===== src/rtl/cnn_pkg.sv =====
// Shared CNN datapath types, widths and the saturating narrow helper.
// Latency: n/a (package, no logic state).
// Backpressure: n/a.
package cnn_pkg;

    localparam int CH_MAX     = 10;
    localparam int ACC_W      = 32;
    localparam int DATA_W     = 16;
    localparam int BIAS_SHIFT = 8;
    localparam int CH_W       = 4;
    localparam int ADDR_W     = 16;

    typedef logic signed [ACC_W-1:0]  acc_t;
    typedef logic signed [DATA_W-1:0] act_t;
    typedef logic signed [ACC_W:0]    sum_t;

    // Saturate a widened sum to the activation range. The value fits when every
    // bit above the activation sign bit matches the sign of the sum.
    function automatic act_t sat16(input sum_t v);
        logic fits;
        act_t res;
        fits = (v[ACC_W:DATA_W-1] == {(ACC_W-DATA_W+2){v[ACC_W]}});
        if (fits) begin
            res = v[DATA_W-1:0];
        end else if (v[ACC_W]) begin
            res = {1'b1, {(DATA_W-1){1'b0}}};
        end else begin
            res = {1'b0, {(DATA_W-1){1'b1}}};
        end
        return res;
    endfunction

endpackage


===== src/rtl/sat_relu.sv =====
// Saturates the S1 sum to the activation range, then optionally clamps negatives to 0.
// Latency: 0 cycles (purely combinational).
// Backpressure: none; the caller's register enable decides when the result is used.
module sat_relu
    import cnn_pkg::*;
(
    input  logic [ACC_W:0]    sum,
    input  logic              relu_en,
    output logic [DATA_W-1:0] act
);

    act_t sat;

    // Narrow first, then ReLU, so a large negative sum still becomes exactly 0.
    always_comb begin
        sat = sat16(sum_t'(sum));
        act = sat;
        if (relu_en && sat[DATA_W-1]) begin
            act = '0;
        end
    end

endmodule


===== src/rtl/bias_relu_stage.sv =====
// Bias add + requantize + saturate/ReLU on a channel-interleaved accumulator stream.
// Latency: 2 cycles accept-to-out_valid, 1 beat/cycle throughput.
// Backpressure: one global enable; a stalled output freezes both stages and drops in_ready.
module bias_relu_stage #(
    parameter int CH_MAX = cnn_pkg::CH_MAX,
    parameter int ACC_W  = cnn_pkg::ACC_W,
    parameter int DATA_W = cnn_pkg::DATA_W,
    parameter int SHIFT  = cnn_pkg::BIAS_SHIFT
) (
    input  logic              clk,
    input  logic              rst,
    input  logic [3:0]        cfg_ch_num,
    input  logic              relu_en,
    input  logic              layer_start,
    input  logic              in_valid,
    output logic              in_ready,
    input  logic [ACC_W-1:0]  in_acc,
    input  logic              in_last,
    output logic              read_bias_signal,
    output logic [15:0]       read_bias_addr,
    input  logic [15:0]       read_bias_data,
    output logic              out_valid,
    input  logic              out_ready,
    output logic [DATA_W-1:0] out_data,
    output logic [3:0]        out_ch,
    output logic              out_last,
    output logic              busy
);

    import cnn_pkg::*;

    logic              en;
    logic              accept;
    logic [CH_W-1:0]   ch_cnt;
    logic [CH_W-1:0]   cur_ch;
    logic [CH_W-1:0]   eff_n;
    logic              ch_wrap;

    logic signed [ACC_W-1:0] acc_sh;
    logic [ACC_W:0]          sum_in;

    logic              s1_vld;
    logic [ACC_W:0]    s1_sum;
    logic [CH_W-1:0]   s1_ch;
    logic              s1_last;
    logic              s1_relu;

    logic              s2_vld;
    logic [DATA_W-1:0] s2_dat;
    logic [CH_W-1:0]   s2_ch;
    logic              s2_last;

    logic [DATA_W-1:0] sat_act;

    // Whole pipeline advances together whenever the output slot is free or draining.
    assign en     = !s2_vld || out_ready;
    assign accept = in_valid && en;

    // Effective channel count: out-of-range programming falls back to the full bias table.
    always_comb begin
        eff_n = cfg_ch_num;
        if (cfg_ch_num == '0 || cfg_ch_num > CH_W'(CH_MAX)) begin
            eff_n = CH_W'(CH_MAX);
        end
    end

    // A layer_start beat is treated as channel 0 even before the counter clears.
    always_comb begin
        cur_ch  = layer_start ? '0 : ch_cnt;
        ch_wrap = (cur_ch == eff_n - 1'b1) || in_last;
    end

    // Output channel counter, advanced per accepted beat and wrapped at the layer width.
    always_ff @(posedge clk or posedge rst) begin
        if (rst) begin
            ch_cnt <= '0;
        end else if (accept) begin
            ch_cnt <= ch_wrap ? '0 : cur_ch + 1'b1;
        end else if (layer_start) begin
            ch_cnt <= '0;
        end
    end

    assign read_bias_signal = accept;
    assign read_bias_addr   = {{(16-CH_W){1'b0}}, cur_ch};

    // Requantize then add bias in one extra bit so the sum itself can never wrap.
    always_comb begin
        acc_sh = $signed(in_acc) >>> SHIFT;
        sum_in = {acc_sh[ACC_W-1], acc_sh}
               + {{(ACC_W+1-DATA_W){read_bias_data[DATA_W-1]}}, read_bias_data};
    end

    // S1: capture the sum along with the beat's channel, last flag and ReLU mode.
    always_ff @(posedge clk or posedge rst) begin
        if (rst) begin
            s1_vld  <= 1'b0;
            s1_sum  <= '0;
            s1_ch   <= '0;
            s1_last <= 1'b0;
            s1_relu <= 1'b0;
        end else if (en) begin
            s1_vld  <= accept;
            s1_sum  <= sum_in;
            s1_ch   <= cur_ch;
            s1_last <= in_last;
            s1_relu <= relu_en;
        end
    end

    sat_relu u_sat_relu (
        .sum     (s1_sum),
        .relu_en (s1_relu),
        .act     (sat_act)
    );

    // S2: registered activation; holds stable while downstream stalls.
    always_ff @(posedge clk or posedge rst) begin
        if (rst) begin
            s2_vld  <= 1'b0;
            s2_dat  <= '0;
            s2_ch   <= '0;
            s2_last <= 1'b0;
        end else if (en) begin
            s2_vld  <= s1_vld;
            s2_dat  <= sat_act;
            s2_ch   <= s1_ch;
            s2_last <= s1_last;
        end
    end

    assign in_ready  = en;
    assign out_valid = s2_vld;
    assign out_data  = s2_dat;
    assign out_ch    = s2_ch;
    assign out_last  = s2_last;
    assign busy      = s1_vld || s2_vld;

endmodule

===== config.mk =====
export PLATFORM = ihp-sg13g2
export DESIGN_NAME = bias_relu_stage
export DESIGN_NICKNAME = d
export VERILOG_FILES = /design/src/rtl/cnn_pkg.sv /design/src/rtl/sat_relu.sv /design/src/rtl/bias_relu_stage.sv
export SDC_FILE = /design/constraint.sdc
export NUM_CORES = 1
export LEC_CHECK = 0
export BUFFER_PORTS_ARGS = -buffer_cell sg13g2_buf_2
export CORE_ASPECT_RATIO = 0.9
export CORE_MARGIN = 25
export CORE_UTILIZATION = 46
export DETAILED_ROUTE_END_ITERATION = 12
export MAX_ROUTING_LAYER = Metal4
export PLACE_DENSITY = 0.71
export REMOVE_ABC_BUFFERS = 1
export SLEW_MARGIN = 20
export SYNTH_ARGS = -nofsm -noshare
export SYNTH_HDL_FRONTEND = slang
export SYNTH_SLANG_ARGS = --single-unit

===== constraint.sdc =====
create_clock -name clk -period 2.4 [get_ports clk]
set_clock_uncertainty 0.15 [all_clocks]
set_input_delay 0 -clock clk [delete_from_list [all_inputs] [get_ports clk]]
set_output_delay 0 -clock clk [all_outputs]
set_load 0.005 [all_outputs]

* Yosys cells after proc, flatten, opt, wreduce, memory -nomap -nowiden
Cells that the tools add are included.
** Storage, ports and cells
- Bits in registers :: 66
- Input port bits :: 59
- Output and inout port bits :: 41
** Cells by class
- Add/sub/neg operators :: 3
- Order comparisons :: 1
- Eq/ne operators :: 2
- Muxes and demuxes :: 7
- Reduce and logical (&&, ||, !) cells :: 8
** Operators with widths (count)
- 16-bit 2-to-1 mux :: 3
- 24-bit by 16-bit adder with 25-bit output :: 1
- 17-bit == test :: 1
- 4-bit 2-to-1 mux :: 4
- 4-bit by 1-bit adder with 4-bit output (second input constant) :: 1
- 4-bit == test :: 1
- 4-bit greater-than comparator (second input constant) :: 1
- 4-bit logical NOT :: 1
- 1-bit logical OR :: 4
- 4-bit by 1-bit subtractor with 4-bit output (second input constant) :: 1
- 1-bit logical AND :: 2
- 1-bit logical NOT :: 1

* Logic depth before layout (Yosys ltp)
- Depth in word-level cells :: 8
- Depth in mapped cells :: 11

* Hierarchy
From an unflattened synthesis, not the netlist that was laid out.
** Second synthesis, totals
- Cells, all modules :: 462
- Area, all modules :: 7005.1 um^2
** By module, submodules not included
- bias_relu_stage :: times used 1, cells an instance 410, area an instance 6489.8 um^2, seq. area each 2841.4 um^2
- sat_relu :: times used 1, cells an instance 52, area an instance 515.3 um^2, seq. area each 0.0 um^2

* Least setup slack after synthesis
No wires, ideal clock.
- Path type :: input to register
- Start point :: input port read_bias_data[4]
- End point :: register s1_sum[17]
- Setup time :: 128 ps
- Arrival :: 1070 ps
- Required time :: 2122 ps
- Slack :: 1052 ps
- Stages on the path :: 10
- Buffers on the path :: 1
- Cell sequence :: or2_1 and3_1 a221oi_1 a21o_1 buf_8 a21o_2 a21oi_2 mux2_1 xnor2_1 o21ai_1
** Between the ends
- Cells in the longest elaborated chain, start to end :: 1
** RTL lines
- start, declared :: line bias_relu_stage.sv:21 : input logic [15:0] read_bias_data,
- 24-bit by 16-bit adder with 25-bit output :: line bias_relu_stage.sv:91 : + {{(ACC_W+1-DATA_W){read_bias_data[DATA_W-1]}}, read_bias_data};
- end signal, assigned :: line bias_relu_stage.sv:104 : s1_sum <= sum_in;
- end, declared :: line bias_relu_stage.sv:43 : logic [ACC_W:0] s1_sum;
Every way passes these cells.
A chain may end at the register's enable or synchronous reset.

* Worst setup path in the final report
- Start point :: input port in_acc[8]
- End point :: register s1_sum[11]
** Between the ends
- Cells in the longest elaborated chain, start to end :: 1
** RTL lines
- start, declared :: line bias_relu_stage.sv:17 : input logic [ACC_W-1:0] in_acc,
- 24-bit by 16-bit adder with 25-bit output :: line bias_relu_stage.sv:91
Every way passes these cells.

==> results.cfg <==
[drt]
wl_mm = 14.0
via_per_inst = 5.69
drc = 0
metal4_length_um = 175
metal2Wirelength_mm = 7.84
vias = 3430
wire_per_inst_um = 23.2
drt_iter0_drc = 173
dr_wl_metal3_mm = 6.00
drtPass1Iterations = 4
drtAntennaViolNets = 0

[timing]
slew_headroom_pct = 85.7
tightestPinTransition_ns = 0.358
finalSetupViolCount = 0
fanout_violations = 1
fmax_mhz = 443
maxSlewViolCount = 0
hold_viol_final = 0
finalCritPeriodShare_pct = 94.1
setup_ws_ns = 0.142
min_period_ns = 2.26
whs_ns = 0.0289

[grt]
grt_antenna_before_repair = 0
grt_first_pass_wirelength_mm = 21.8
overflow = 0
grt_max_degree = 17
track_usage_pct = 9.23
first_global_vias = 3501

[clock_tree]
cts_buffers = 17
htreeDepth = 4
clock_latency_ns = 0.33
ctsLongestPathBuffers = 2
clk_pin_slew_worst_paths_ns = 0.03
cts.sinks = 58
cts_tree = done
root_buffer = buf_4

[synth]
yosysSeqAreaShare_pct = 44.4
syn_inst = 425
ys_ff_latch = 58
ys_types = 33
synth.cell_area_um2 = 6400
syn_area_per_cell_um2 = 15.1
yosysWarnings = 1
ys.flop_type = dfrbpq_1

[pwr]
power.density_nw_per_um2 = 329
p_leak_nw = 370
total_power_mw = 2.87
vdd_drop_max_mv = 5.85

[finish]
syn2layout_area_growth_pct = 36.2
antennaDiodeCount = 0
final_nets = 658
design_area_um2 = 8720
layout-drive-gt1-share_pct = 17.9
fill_cells = 684

[job]
cap_violations = 0

[floorplan]
rows = 29
design.core.area_um2 = 13600
die_h_um = 162
ioPinCount = 100
tap_cells = 0
chipWidth_um = 174
start_util_pct = 47.2
dieArea_um2 = 28200

[placement]
placed_area_um2 = 7130
dpl.hpwl_mm = 10.3
portBuffers = 79
place_congestion = 0.680
dpl_worst_slack_ns = 0.747

[setup_path]
r2r_slack_ns = 0.27
critPathLaunchType = primary input
cp_max_fo = 3
path_class = primary input to flip-flop
endpoint_kind = flip-flop
arrival_ns = 2.32
cp.required_ns = 2.46

[outcome]
violations = fanout limit
status = finished with violations

[min_path]
hold_class = primary input to flip-flop
area by class of cell:
cell class | instances | area (µm²) | share of cell area (%)
clock buffer | 17 | 392 | 4.50
clock inverter | 6 | 32.7 | 0.375
inverter | 31 | 169 | 1.94
multi-input combinational | 304 | 3150 | 36.2
sequential | 58 | 2840 | 32.6
tie | 12 | 87.1 | 0.999
timing repair buffer | 175 | 2040 | 23.4
cells by family (layout without fill, tap and decap cells):
kind of cell	count (synthesis)	in the layout	synth area share, %
simple gates	151	151	19.9
compound gates	99	99	16.0
buf+inv	62	229	6.52
flops	58	58	44.4
xor+xnor	39	39	8.84
mux	15	15	4.25
other cells	1	12	0.113
critical path, cell delays in order:
cell	delay [ns]
dlygate4sd3_1	0.36
buf_2	0.09
a22oi_1	0.12
o21ai_1	0.10
a221oi_1	0.13
buf_2	0.12
a21oi_2	0.08
a21oi_1	0.15
o21ai_1	0.12
a21oi_2	0.08
dlygate4sd3_1	0.42
nand4_1	0.11
dlygate4sd3_1	0.41
nand3_1	0.03
repair_timing:
item / 4_1_cts / 5_1_grt
hold buffers: 70 / 0
endpoints found under the setup margin: 0 / 2
setup buffers: 0 / 2
endpoints found under the hold margin: 42 / 0
gates resized for setup: 0 / 3
where the power goes:
| group | total (mW) | internal (mW) | switching (mW) |
|---|---|---|---|
| clock | 0.791 | 0.508 | 0.283 |
| sequential | 1.56 | 1.50 | 0.0593 |
| combinational | 0.522 | 0.293 | 0.229 |
| total | 2.87 | 2.30 | 0.571 |
registers in the layout (all words and copies together) (netlist names):
name / cells
out_ch: 4
s1_vld: 1
s1_relu: 1
s1_sum: 25
out_last: 1
out_valid: 1
s1_ch: 4
s1_last: 1
ch_cnt: 4
out_data: 16
synthesized netlist by cell type, types with 5 or more instances:
| cell type | instances | area share (%) |
|---|---|---|
| o21ai_1 | 31 | 4.4 |
| a221oi_1 | 5 | 1.1 |
| nand4_1 | 5 | 0.85 |
| nand3_1 | 10 | 1.4 |
| nand2_1 | 49 | 5.6 |
| a21oi_1 | 25 | 3.5 |
| nor2_1 | 36 | 4.1 |
| a22oi_1 | 27 | 4.6 |
| xnor2_1 | 27 | 6.1 |
| a21o_1 | 6 | 1.2 |
| buf_1 | 29 | 3.3 |
| mux2_1 | 15 | 4.3 |
| or2_1 | 5 | 0.71 |
| nand2b_1 | 5 | 0.71 |
| inv_1 | 31 | 2.6 |
| dfrbpq_1 | 58 | 44 |
| xor2_1 | 12 | 2.7 |
| nor3_1 | 11 | 1.6 |
| and2_1 | 12 | 1.7 |
worst paths after layout:
| check | start | endpoint | depth (start not counted) |
|---|---|---|---|
| hold reg to reg | s1_sum[7]$_DFFE_PP0P_ | s1_sum[7]$_DFFE_PP0P_ | 2 |
| min in group asynchronous | rst | out_data[0]$_DFFE_PP0P_ | 3 |
| max in group asynchronous | rst | s1_relu$_DFFE_PP0P_ | 5 |
| hold / removal | cfg_ch_num[0] | ch_cnt[2]$_DFF_PP0_ | 6 |
| setup reg to reg | out_valid$_DFFE_PP0P_ | s1_sum[11]$_DFFE_PP0P_ | 9 |
| setup / recovery | in_acc[8] | s1_sum[11]$_DFFE_PP0P_ | 14 |
cell usage in the layout (no fill, tap or decap), types with 10 or more instances in the layout:
cell / synthesis / final
buf_2: 0 / 80
dlygate4sd3_1: 0 / 69
dfrbpq_1: 58 / 58
nand2_1: 49 / 49
inv_1: 31 / 37
nor2_1: 36 / 36
o21ai_1: 31 / 31
a22oi_1: 27 / 27
xnor2_1: 27 / 27
buf_1: 29 / 26
a21oi_1: 25 / 24
buf_8: 1 / 16
mux2_1: 15 / 15
xor2_1: 12 / 12
and2_1: 12 / 12
tielo: 1 / 12
nor3_1: 11 / 11
nand3_1: 10 / 10
routing by layer:
layer	part of all wire (%)	GRT usage, %
Metal4	1.2	0
Metal5	0	-
Metal2	56	17.5
Metal3	43	9.94
stage by stage:
step | TNS (ns) | util [%] | std cells
after floorplan | -9.84 | - | 405
after global placement | 0 | 52.5 | 509
after detailed placement | 0 | 52.5 | 509
after CTS | 0 | 64.1 | 602
after global routing | -0.00524 | 64.2 | 603
final | 0 | 64.2 | 603
Power figures use the tool's default switching activity.
